File: src/rtl/mux_nway_stream.sv
// Registered N-way valid/ready stream mux; fixed select, plus round-robin arbitration when MUX_NWAY_RR_EN is defined.
// Latency: 1 cycle from input accept to out_data/out_valid/out_chan.
// Backpressure: one output slot; the granted in_ready is !out_valid | out_ready, so a stall freezes the held word.
module mux_nway_stream #(
    parameter int  WIDTH    = 16,
    parameter int  CHANNELS = 4,
    localparam int SEL_W    = $clog2(CHANNELS)
) (
    input  logic                      clk,
    input  logic                      reset,
    input  logic [CHANNELS*WIDTH-1:0] in_data,
    input  logic [CHANNELS-1:0]       in_valid,
    output logic [CHANNELS-1:0]       in_ready,
    input  logic [SEL_W-1:0]          sel,
`ifdef MUX_NWAY_RR_EN
    input  logic                      rr_mode,
`endif
    output logic [WIDTH-1:0]          out_data,
    output logic                      out_valid,
    input  logic                      out_ready,
    output logic [SEL_W-1:0]          out_chan
);

    typedef enum logic {
        EMPTY = 1'b0,
        FULL  = 1'b1
    } slot_t;

    slot_t            state;
    slot_t            state_nxt;
    logic             can_load;
    logic             sel_ok;
    logic             grant_vld;
    logic [SEL_W-1:0] grant;
    logic [WIDTH-1:0] grant_data;
    logic             xfer;

    assign out_valid = (state == FULL);
    assign can_load  = (state == EMPTY) || out_ready;
    // Non-power-of-2 channel counts leave select codes with no channel behind them.
    assign sel_ok    = ({1'b0, sel} < (SEL_W+1)'(CHANNELS));

`ifdef MUX_NWAY_RR_EN
    logic [SEL_W-1:0] last;
    logic             rr_found;
    logic [SEL_W-1:0] rr_grant;

    // Search upward from last+1, wrapping, so the previous winner has lowest priority.
    always_comb begin
        int               c;
        logic [SEL_W-1:0] idx;
        rr_found = 1'b0;
        rr_grant = '0;
        c        = 0;
        idx      = '0;
        for (int i = 1; i <= CHANNELS; i++) begin
            c = int'(last) + i;
            if (c >= CHANNELS) begin
                c = c - CHANNELS;
            end
            idx = SEL_W'(c);
            if (!rr_found && in_valid[idx]) begin
                rr_found = 1'b1;
                rr_grant = idx;
            end
        end
    end
`endif

    always_comb begin
        grant_vld = sel_ok;
        grant     = sel;
`ifdef MUX_NWAY_RR_EN
        if (rr_mode) begin
            grant_vld = rr_found;
            grant     = rr_grant;
        end
`endif
    end

    always_comb begin
        grant_data = '0;
        in_ready   = '0;
        for (int k = 0; k < CHANNELS; k++) begin
            if (grant == SEL_W'(k)) begin
                grant_data = in_data[k*WIDTH +: WIDTH];
                in_ready[k] = !reset && grant_vld && can_load;
            end
        end
    end

    assign xfer = |(in_valid & in_ready);

    always_comb begin
        state_nxt = state;
        if (xfer) begin
            state_nxt = FULL;
        end else if (out_ready) begin
            state_nxt = EMPTY;
        end
    end

    always_ff @(posedge clk) begin
        if (reset) begin
            state    <= EMPTY;
            out_data <= '0;
            out_chan <= '0;
        end else begin
            state <= state_nxt;
            if (xfer) begin
                out_data <= grant_data;
                out_chan <= grant;
            end
        end
    end

`ifdef MUX_NWAY_RR_EN
    // Reset to the top channel so channel 0 wins the first arbitration.
    always_ff @(posedge clk) begin
        if (reset) begin
            last <= SEL_W'(CHANNELS - 1);
        end else if (rr_mode && xfer) begin
            last <= grant;
        end
    end
`endif

endmodule

File: config.mk
export PLATFORM = asap7
export DESIGN_NAME = mux_nway_stream
export DESIGN_NICKNAME = d
export VERILOG_FILES = /design/src/rtl/mux_nway_stream.sv
export SDC_FILE = /design/constraint.sdc
export NUM_CORES = 1
export LEC_CHECK = 0
export BUFFER_PORTS_ARGS = -buffer_cell BUFx2_ASAP7_75t_R
export CAP_MARGIN = 20
export CORE_MARGIN = 0.75
export CORE_UTILIZATION = 35
export CORNER = BC
export CTS_CLUSTER_SIZE = 24
export DETAILED_ROUTE_END_ITERATION = 6
export PLACE_DENSITY = 0.67
export SYNTH_ARGS = -nofsm -noshare
export SYNTH_HDL_FRONTEND = slang
export SYNTH_SLANG_ARGS = --single-unit
File: constraint.sdc
# times in ps, capacitances in fF
create_clock -name clk -period 200 [get_ports clk]
set_clock_uncertainty 20 [all_clocks]
set_input_delay 10 -clock clk [delete_from_list [all_inputs] [get_ports clk]]
set_output_delay 10 -clock clk [all_outputs]
set_load 1 [all_outputs]
==> key figures, run 1 <==
Drt
  • Routed wl M3: 284 um
  • DRT M2 WL: 201 um
  • Vias: 2,436
  • Initial drt markers: 37
  • Mean routed wirelength per cell: 1.28 um
  • DR vias/cell: 5.46
  • Drt total wl: 572 um
  • M4 WL: 54 um
  • Routed Antenna Nets: 0
  • Pre-antenna DRT Iters: 4
  • DRC violations left: 0

Floorplan
  • Ports: 96
  • Core Area: 62.6 um2
  • Die area: 90.5 um2
  • Starting density of the core: 35.9%
  • Die height: 9.51 um
  • FP Rows: 29
  • DIE WIDTH: 9.51 um

Layout
  • Area added between synthesis and finish: 61.9%
  • NumNets Final: 462
  • Post-route cell area: 36.4 um2
  • # diodes: 0
  • Finished Layout Cells: 446
  • Share of layout cells above drive strength 1: 57.2%

Global routing
  • Gr ovfl total: 0
  • First-pass GRT wire length: 943 um
  • Total track usage: 7.91%
  • Maximum number of pins on one net before global-route repair: 40
  • Vias in the first global route: 2,486

Place
  • Number of cells after detailed placement: 368
  • Instance area after placement: 30.6 um2
  • Dpl hpwl: 406 um
  • PortBufs: 95
  • GPL Wtd Cong: 0.542

Synth
  • Count of cell types in the netlist: 18
  • Synthesized net count: 296
  • Top cells by area, synth: DFFHQNx1, NAND2x1, OA211x2, INVx1, AOI21x1
  • Flop and latch count out of synthesis: 19
  • Post-synth top area cell: DFFHQNx1
  • Ys Warns: 1
  • Area share of the largest cell type after synthesis: 24.7%
  • Syn Area/Cell: 0.101 um2
  • Seq/Total Area, Yosys: 24.7%
  • Mapped Area: 22.5 um2
  • Cells after Synth: 223

Pwr
  • VDD IR max: 2600 uV
  • Static Leak: 22.0 nW
  • Int Pwr: 0.000295 W
  • Clock power share: 17.3%
  • Power Dens Cells: 11,800 mW/mm2
  • Register share of total power: 37.3%
  • Combinational power share: 45.3%
  • Sw Share: 30.9%
  • NetSw: 0.000132 W

Clock network
  • CTS root buf: BUFx2
  • CTS tree: done
  • Total clock sinks: 19
  • Num CTS Buffers: 3
  • Clock latency on the worst-skew pair: 34 ps
  • Clk slew on worst S/H paths: 25 ps
  • CTS H-tree lvls: 1
  • Clock Tree Buf Depth: 2

STA
  • Final hold vios: 0
  • Slew Limit Fails: 0
  • Setup TNS: 0 ps
  • Worst rel slew slack: 71.2%
  • RSZ-0062 raised after global routing: false
  • Worst hold slack: 2.08 ps
  • Worst-Margin Slew: 92.2 ps
  • Final setup fails: 0
  • Crit path time final: 193 ps
  • Fin crit share: 96.3%
  • Fmax: 5.19 GHz

Outcome
  • Outcome: finished, final reports clean

Setup path
  • CP Max Fanout: 18
  • CP Launch Type: flop
  • Critical Path AT: 196 ps
  • CP Capture Type: flop
  • CP Class: reg -> reg
  • WP data required: 203 ps

Min path
  • Worst hold path type: in -> reg

Job
  • Max_cap viols: 0
## timing repair
action / 4_1_cts / 5_1_grt
resized for setup: 0 / 0
setup buffers: 0 / 7
endpoints found under the hold margin: 17 / 0
setup endpoints to repair: 0 / 5
hold buffers: 67 / 0
## routing by layer
layer | share of wire [%] | GRT usage [%] | vias up
M4 | 9.4 | 2.76 | 47
M5 | 5.4 | 2.84 | 0
M1 | - | - | 1039
M6 | 0 | 0 | 0
M2 | 35 | 15.7 | 1210
M3 | 50 | 16.9 | 140
M7 | 0 | 0 | -
## synthesized netlist by cell type
| cell | number |
|---|---|
| OR3x1 | 17 |
| OA211x2 | 36 |
| BUFx6f | 1 |
| BUFx3 | 2 |
| OR3x2 | 1 |
| AOI21x1 | 16 |
| OA21x2 | 2 |
| OR2x2 | 1 |
| INVx2 | 1 |
| OR4x1 | 1 |
| DFFHQNx1 | 19 |
| AND3x1 | 3 |
| BUFx4f | 1 |
| INVx1 | 56 |
| NOR2x1 | 2 |
| BUFx2 | 12 |
| NAND2x1 | 51 |
| NOR3x1 | 1 |
## area by class of cell
cell class / instances / area (um2)
repair buffers: 177 / 13.2
clock buffers: 4 / 0.292
fillers: 378 / 26.2
inverters: 57 / 2.51
flip-flops and latches: 19 / 5.54
multi-input cells: 131 / 13.1
well taps: 58 / 1.69
## logic make-up after synthesis
kind of cell | count (synthesis) | share of synthesized area [%]
AOI/OAI and AO/OA | 54 | 27.9
buffers and inverters | 73 | 17.0
DFF | 19 | 24.7
and+or+nand+nor | 77 | 30.4
## state kept, by name, indices dropped and copies added (netlist names)
register,count
out_chan,2
out_valid,1
out_data,16
## placed cells by master (no fill, tap or decap)
master    synthesis  layout
AND3x1            3       3
OR4x1             1       1
AOI21x1          16      16
OR2x2             1       1
INVx1            56      56
INVx2             1       1
OA21x2            2       2
DFFHQNx1         19      19
OA211x2          36      36
NAND2x1          51      51
BUFx6f            1       2
OR3x2             1       1
NOR3x1            1       1
BUFx3             2      13
NOR2x1            2       2
BUFx2            12     166
OR3x1            17      17
## worst max-delay path: stages (launching register included)
cell	delay, ps
DFFHQNx1	44
NOR2x1	14
OR2x2	22
OR3x2	27
BUFx6f	19
OR3x1	24
AOI21x1	8
## metrics by stage
stage / setup slack [ps] / util (%) / total power, W
after floorplan: 10.7 / - / 0.000267
after CTS: 5.53 / 57.2 / 0.000421
final: 7.33 / 58.1 / 0.000427
after detailed placement: 8.05 / 48.9 / 0.000320
after global placement: 10.1 / 48.9 / 0.000319
after global routing: 1.63 / 58.1 / 0.000441
## power groups by stage
stage	Clock [W]	Combinational [W]	Sequential, W
6_report	0.0000740	0.000194	0.000160
3_5_place_dp	0	0.000155	0.000165
3_3_place_gp	0	0.000154	0.000165
4_1_cts	0.0000741	0.000187	0.000160
5_1_grt	0.0000777	0.000204	0.000160
2_1_floorplan	0	0.000102	0.000165
## worst paths after layout
check	end	cells past startpoint	slack (ps)	startpoint
max	out_data[3]$_SDFFE_PP0P_	6	7	out_valid$_SDFFE_PP0P_
min	out_data[11]$_SDFFE_PP0P_	4	2	reset
max reg2reg	out_data[3]$_SDFFE_PP0P_	6	7	out_valid$_SDFFE_PP0P_
min reg2reg	out_data[11]$_SDFFE_PP0P_	3	29	out_data[11]$_SDFFE_PP0P_
(Power assumes the default switching activity.)
==> run 2: changes to the inputs <==
CORE_UTILIZATION = 43   (was 35)
PLACE_DENSITY = 0.79   (was 0.67)
==> run 2 against run 1 <==
Against the previous run: clock power about the same; critical path depth unchanged; final cell count decreased by 1.1%; combinational power about the same; via count decreased by 1.2%; global-route usage increased by 1.5 points; critical path type unchanged; critical endpoint is now out_data[6]$_SDFFE_PP0P_; largest power group unchanged.
==> key figures, run 2 (synthesis results as in run 1) <==
Clock network
  • CTS tree: done
  • Clk slew on worst S/H paths: 26 ps (about the same)
  • Total clock sinks: 19 (unchanged)
  • Clock latency on the worst-skew pair: 34 ps (about the same)
  • CTS root buf: BUFx2
  • Num CTS Buffers: 3 (unchanged)
  • CTS H-tree lvls: 1 (unchanged)
  • Clock Tree Buf Depth: 2 (unchanged)
  • Post-cts sizing count: 0 (unchanged)

STA
  • RSZ-0062 raised after global routing: false
  • Slew Limit Fails: 0 (unchanged)
  • Fin crit share: 96.4% (about the same)
  • Final hold vios: 0 (unchanged)
  • Fmax: 5.19 GHz (about the same)
  • Final setup fails: 0 (unchanged)
  • Worst-Margin Slew: 122 ps (+29.5 ps)
  • Worst rel slew slack: 62.0% (-9.2 points)
  • Crit path time final: 193 ps (+0.158 ps)
  • Setup TNS: 0 ps (unchanged)

Global routing
  • Maximum number of pins on one net before global-route repair: 66 (+65%)
  • Vias in the first global route: 2,379 (-4.3%)
  • M4 usage: 4.35% (+1.6 points)
  • M2 GRT Util: 18.2% (+2.4 points)
  • First-pass GRT wire length: 953 um (+1.1%)
  • Global route hottest layer: M3
  • Total track usage: 9.39% (+1.5 points)
  • M3 Resource Use GR: 20.0% (+3.0 points)
  • Gr ovfl total: 0 (unchanged)

Drt
  • Drt total wl: 570 um (-0.35%)
  • Pre-antenna DRT Iters: 4 (unchanged)
  • Initial drt markers: 21 (-43%)
  • DRC violations left: 0 (unchanged)
  • Routed Antenna Nets: 0 (unchanged)
  • Vias: 2,407 (-1.2%)
  • Mean routed wirelength per cell: 1.29 um (+0.78%)
  • DR vias/cell: 5.46 (about the same)

Floorplan
  • Die height: 8.73 um (-8.2%)
  • FP Rows: 26 (-10%)
  • Ports: 96 (unchanged)
  • Die area: 76.2 um2 (-16%)
  • Starting density of the core: 44.6% (+8.7 points)
  • DIE WIDTH: 8.73 um (-8.2%)
  • Core Area: 50.4 um2 (-19%)

Layout
  • FF+latch area: 5.54 um2 (unchanged)
  • Filler Cell Count: 256 (-32%)
  • Most common cell after layout, fill and taps aside: BUFx2
  • Most frequent cells in the layout: BUFx2, INVx1, NAND2x1
  • # diodes: 0 (unchanged)
  • Max FFs per register: 16 (unchanged)
  • NumNets Final: 463 (+0.22%)
  • Top reg by flops: out_data
  • Share of layout cells above drive strength 1: 57.3% (+0.11 points)
  • Area added between synthesis and finish: 61.7%
  • Multi-input gate area: 13.1 um2 (unchanged)
  • Finished Layout Cells: 441 (-1.1%)

Setup path
  • CP Launch Type: flop
  • R2r setup slk: 7 ps (about the same)
  • CP Max Fanout: 14 (-4)
  • Setup crit start: out_valid$_SDFFE_PP0P_
  • R2r startpoint: out_valid$_SDFFE_PP0P_
  • R2R cell count: 6 (unchanged)
  • CP Capture Type: flop
  • CP Class: reg -> reg
  • WP data required: 202 ps (about the same)
  • Critical Path AT: 195 ps (about the same)

Min path
  • Min-delay src: reset
  • Hold path cells: 4 (unchanged)
  • Worst hold path type: in -> reg

Outcome
  • Outcome: finished, final reports clean

Job
  • Max_cap viols: 0 (unchanged)

Place
  • PortBufs: 95 (unchanged)
  • Number of cells after detailed placement: 361 (-1.9%)
  • GPL Wtd Cong: 0.526 (-3.0%)
  • Dpl hpwl: 386 um (-5.1%)

Pwr
  • Static Leak: 22.2 nW (+0.64%)
  • Power Dens Cells: 11,800 mW/mm2 (+0.64%)
  • VDD IR max: 3090 uV (+19%)
## run 2: timing repair
item	4_1_cts	5_1_grt
setup buffers	0	8
endpoints found under the hold margin	18	0
endpoints found under the setup margin	0	6
hold buffers	68	0
## run 2: layout make-up
| cell class | count | area share [%] |
|---|---|---|
| Clock buffer | 4 | 0.803 |
| Inverter | 57 | 6.90 |
| Multi-Input combinational cell | 131 | 36.1 |
| Sequential cell | 19 | 15.2 |
| Tap cell | 52 | 4.17 |
| Timing Repair Buffer | 178 | 36.8 |
## run 2: per-stage QoR
stage	utilization [%]	power, W	cell area, um2	hold WS (ps)	worst slack (ps)
after floorplan	-	0.000267	22.5	5.02	10.7
after global placement	60.3	0.000319	30.4	27.6	7.62
after detailed placement	60.3	0.000319	30.4	27.7	5.60
after CTS	70.7	0.000422	35.6	0.541	6.36
after global routing	72.1	0.000445	36.3	2.82	1.47
final	72.1	0.000430	36.3	0.334	7.17
## run 2: layer usage
metal	routed length [um]	part of all wire (%)	vias to the layer above
M5	24	4.2	0
M2	196	34	1168
M3	277	49	158
M7	0	0	-
M1	-	-	1041
M4	71	12	40
M6	0	0	0
## run 2: path summary, 6_finish.rpt
check,to
max,out_data[6]$_SDFFE_PP0P_
min reg2reg,out_data[12]$_SDFFE_PP0P_
max reg2reg,out_data[6]$_SDFFE_PP0P_
min,out_data[11]$_SDFFE_PP0P_
## run 2: power breakdown
part	switching (W)	leakage [nW]	internal, W	total, W
Combinational	0.0000825	18.9	0.000113	0.000196
Sequential	0.00000292	3.10	0.000157	0.000160
Clock	0.0000475	0.174	0.0000268	0.0000743
Total	0.000133	22.2	0.000297	0.000430
## run 2: critical path, cell delays in order, from the launching register on
cell	delay, ps
DFFHQNx1	44
NOR2x1	12
OR2x2	22
OR3x2	27
BUFx6f	19
OR3x1	24
AOI21x1	9
==> run 3: changes to the inputs <==
HOLD_SLACK_MARGIN = 10.0   (was unset)
==> run 3 against run 2 <==
Against the previous run: die area unchanged; total power up 8.0%; maximum frequency down 0.70%; worst hold slack better by 11 ps; register-to-register slack about the same; largest cell class unchanged; critical path depth unchanged; first-iteration DRC count up 100%; core utilization up 9.5 points; clock power up 2%; global-route usage up 1.3 points.
==> key figures, run 3 (synthesis results as in run 1) <==
Floorplan
  • Starting density of the core: 44.6% (unchanged)
  • FP Rows: 26 (unchanged)
  • DIE WIDTH: 8.73 um (unchanged)
  • Die area: 76.2 um2 (unchanged)
  • Ports: 96 (unchanged)
  • Die height: 8.73 um (unchanged)
  • Core Area: 50.4 um2 (unchanged)

STA
  • Setup TNS: 0 ps (unchanged)
  • Crit path time final: 194 ps (+1.37 ps)
  • Final hold vios: 0 (unchanged)
  • Fmax: 5.15 GHz (-0.70%)
  • Fin crit share: 97.1% (+0.68 points)
  • Slew Limit Fails: 0 (unchanged)
  • Min setup slack post-route: 5.80 ps (-1.37 ps)
  • RSZ-0062 raised after global routing: false
  • Worst-Margin Slew: 131 ps (+9.55 ps)
  • Worst rel slew slack: 59.0% (-3.0 points)
  • Final setup fails: 0 (unchanged)

Setup path
  • CP Launch Type: flop
  • CP Max Fanout: 14 (unchanged)
  • Slowest stage delay, CP: 44 ps (about the same)
  • Crit path cell chain: NOR2x1, OR2x2, OR3x2, BUFx6f, OR3x1, AOI21x1
  • WP data required: 203 ps (about the same)
  • CP Class: reg -> reg
  • CP Capture Type: flop
  • Critical Path AT: 197 ps (+2 ps)
  • Slowest cell on crit path: DFFHQNx1

Min path
  • Worst hold path type: in -> reg

Pwr
  • Register share of total power: 34.4% (-2.8 points)
  • Static Leak: 25.0 nW (+13%)
  • Int Pwr: 0.000318 W (+7.3%)
  • Sw Share: 31.4% (+0.48 points)
  • VDD IR max: 3250 uV (+5.1%)
  • Clock power share: 16.3% (-1.0 points)
  • Combinational power share: 49.3% (+3.8 points)
  • NetSw: 0.000146 W (+9.7%)
  • Power Dens Cells: 11,300 mW/mm2 (-4.6%)

Clock network
  • Clk slew on worst S/H paths: 26 ps (about the same)
  • Clock latency on the worst-skew pair: 34 ps (about the same)
  • CTS H-tree lvls: 1 (unchanged)
  • Total clock sinks: 19 (unchanged)
  • CTS root buf: BUFx2
  • Num CTS Buffers: 3 (unchanged)
  • Clock Tree Buf Depth: 2 (unchanged)
  • CTS tree: done

Drt
  • DRC violations left: 0 (unchanged)
  • Pre-antenna DRT Iters: 4 (unchanged)
  • Vias: 2,979 (+24%)
  • DR vias/cell: 5.88 (+7.7%)
  • Routed Antenna Nets: 0 (unchanged)
  • Initial drt markers: 43 (+100%)
  • Drt total wl: 773 um (+36%)
  • Mean routed wirelength per cell: 1.52 um (+18%)

Place
  • Dpl hpwl: 386 um (unchanged)
  • GPL Wtd Cong: 0.526 (unchanged)
  • Setup WS pre-CTS: 5.60 ps (unchanged)
  • PortBufs: 95 (unchanged)

Layout
  • Filler Cell Count: 214 (-16%)
  • Area added between synthesis and finish: 83.1%
  • Top reg by flops: out_data
  • Util after Layout: 81.6% (+9.5 points)
  • NumNets Final: 529 (+14%)
  • # diodes: 0 (unchanged)
  • Share of layout cells above drive strength 1: 63.5% (+6.2 points)
  • Most common cell after layout, fill and taps aside: BUFx2
  • Max FFs per register: 16 (unchanged)
  • Most frequent cells in the layout: BUFx2, INVx1, NAND2x1

Job
  • Max_cap viols: 0 (unchanged)

Global routing
  • Gr ovfl total: 0 (unchanged)
  • Global route hottest layer: M3
  • M3 Resource Use GR: 23.2% (+3.2 points)
  • Total track usage: 10.7% (+1.3 points)
  • M2 GRT Util: 20.1% (+2.0 points)
  • M4 usage: 4.24% (-0.11 points)
  • Maximum number of pins on one net before global-route repair: 66 (unchanged)
  • First-pass GRT wire length: 1.08 mm (+13%)
  • Vias in the first global route: 2,593 (+9.0%)

Outcome
  • Outcome: finished, final reports clean
## run 3: cell types whose count changed in the layout (fill, tap and decap cells not counted), sizes merged
cell	previous run	this run
BUF	182	248
## run 3: repair_timing
action                                  CTS  global route
hold buffers                            102            32
setup buffers                             0             8
hold endpoints to repair                 19            16
endpoints found under the setup margin    0             6
gates resized for setup                   0             0
## run 3: worst paths after layout
check                             from                   endpoint  slack (ps)  cells past startpoint
max             out_valid$_SDFFE_PP0P_   out_data[7]$_SDFFE_PP0P_           6                      6
min                              reset  out_data[11]$_SDFFE_PP0P_          12                      5
max reg2reg     out_valid$_SDFFE_PP0P_   out_data[7]$_SDFFE_PP0P_           6                      6
min reg2reg  out_data[12]$_SDFFE_PP0P_  out_data[12]$_SDFFE_PP0P_          29                      3
## run 3: stage by stage
step / area (um2) / total power [W] / std cells / hold WS, ps
after floorplan: 22.5 / 0.000267 / 223 / 5.02
after global placement: 30.4 / 0.000319 / 361 / 27.6
after detailed placement: 30.4 / 0.000319 / 361 / 27.7
after CTS: 38.1 / 0.000436 / 467 / 3.57
after global routing: 41.1 / 0.000479 / 507 / 11.6
final: 41.1 / 0.000464 / 507 / 11.5
## run 3: metal layers
layer | vias up | wire length, um
M2 | 1488 | 238
M4 | 57 | 89
M5 | 0 | 34
M1 | 1173 | -
M7 | - | 0
M3 | 261 | 410
M6 | 0 | 0
## run 3: cell type report
type	count	area, um2	area share, %
Clock buffer	4	0.292	0.709
Inverter	57	2.51	6.09
Multi-Input combinational cell	131	13.1	31.9
Sequential cell	19	5.54	13.5
Tap cell	52	1.52	3.69
Timing Repair Buffer	244	18.2	44.2
## run 3: power by group through the flow
stage / combinational, W / sequential, W / clock, W
CTS: 0.000201 / 0.000160 / 0.0000753
global route: 0.000237 / 0.000160 / 0.0000809
finish: 0.000229 / 0.000160 / 0.0000755
global placement: 0.000153 / 0.000165 / 0
floorplan: 0.000102 / 0.000165 / 0
detailed placement: 0.000154 / 0.000165 / 0
## run 3: critical path, delay by kind of cell, from the launching register on
family	cells	cell delay, ps
flip-flops	1	44
buffers and inverters	1	18
AO/OA/AOI/OAI	1	9
AND/OR/NAND/NOR	4	87
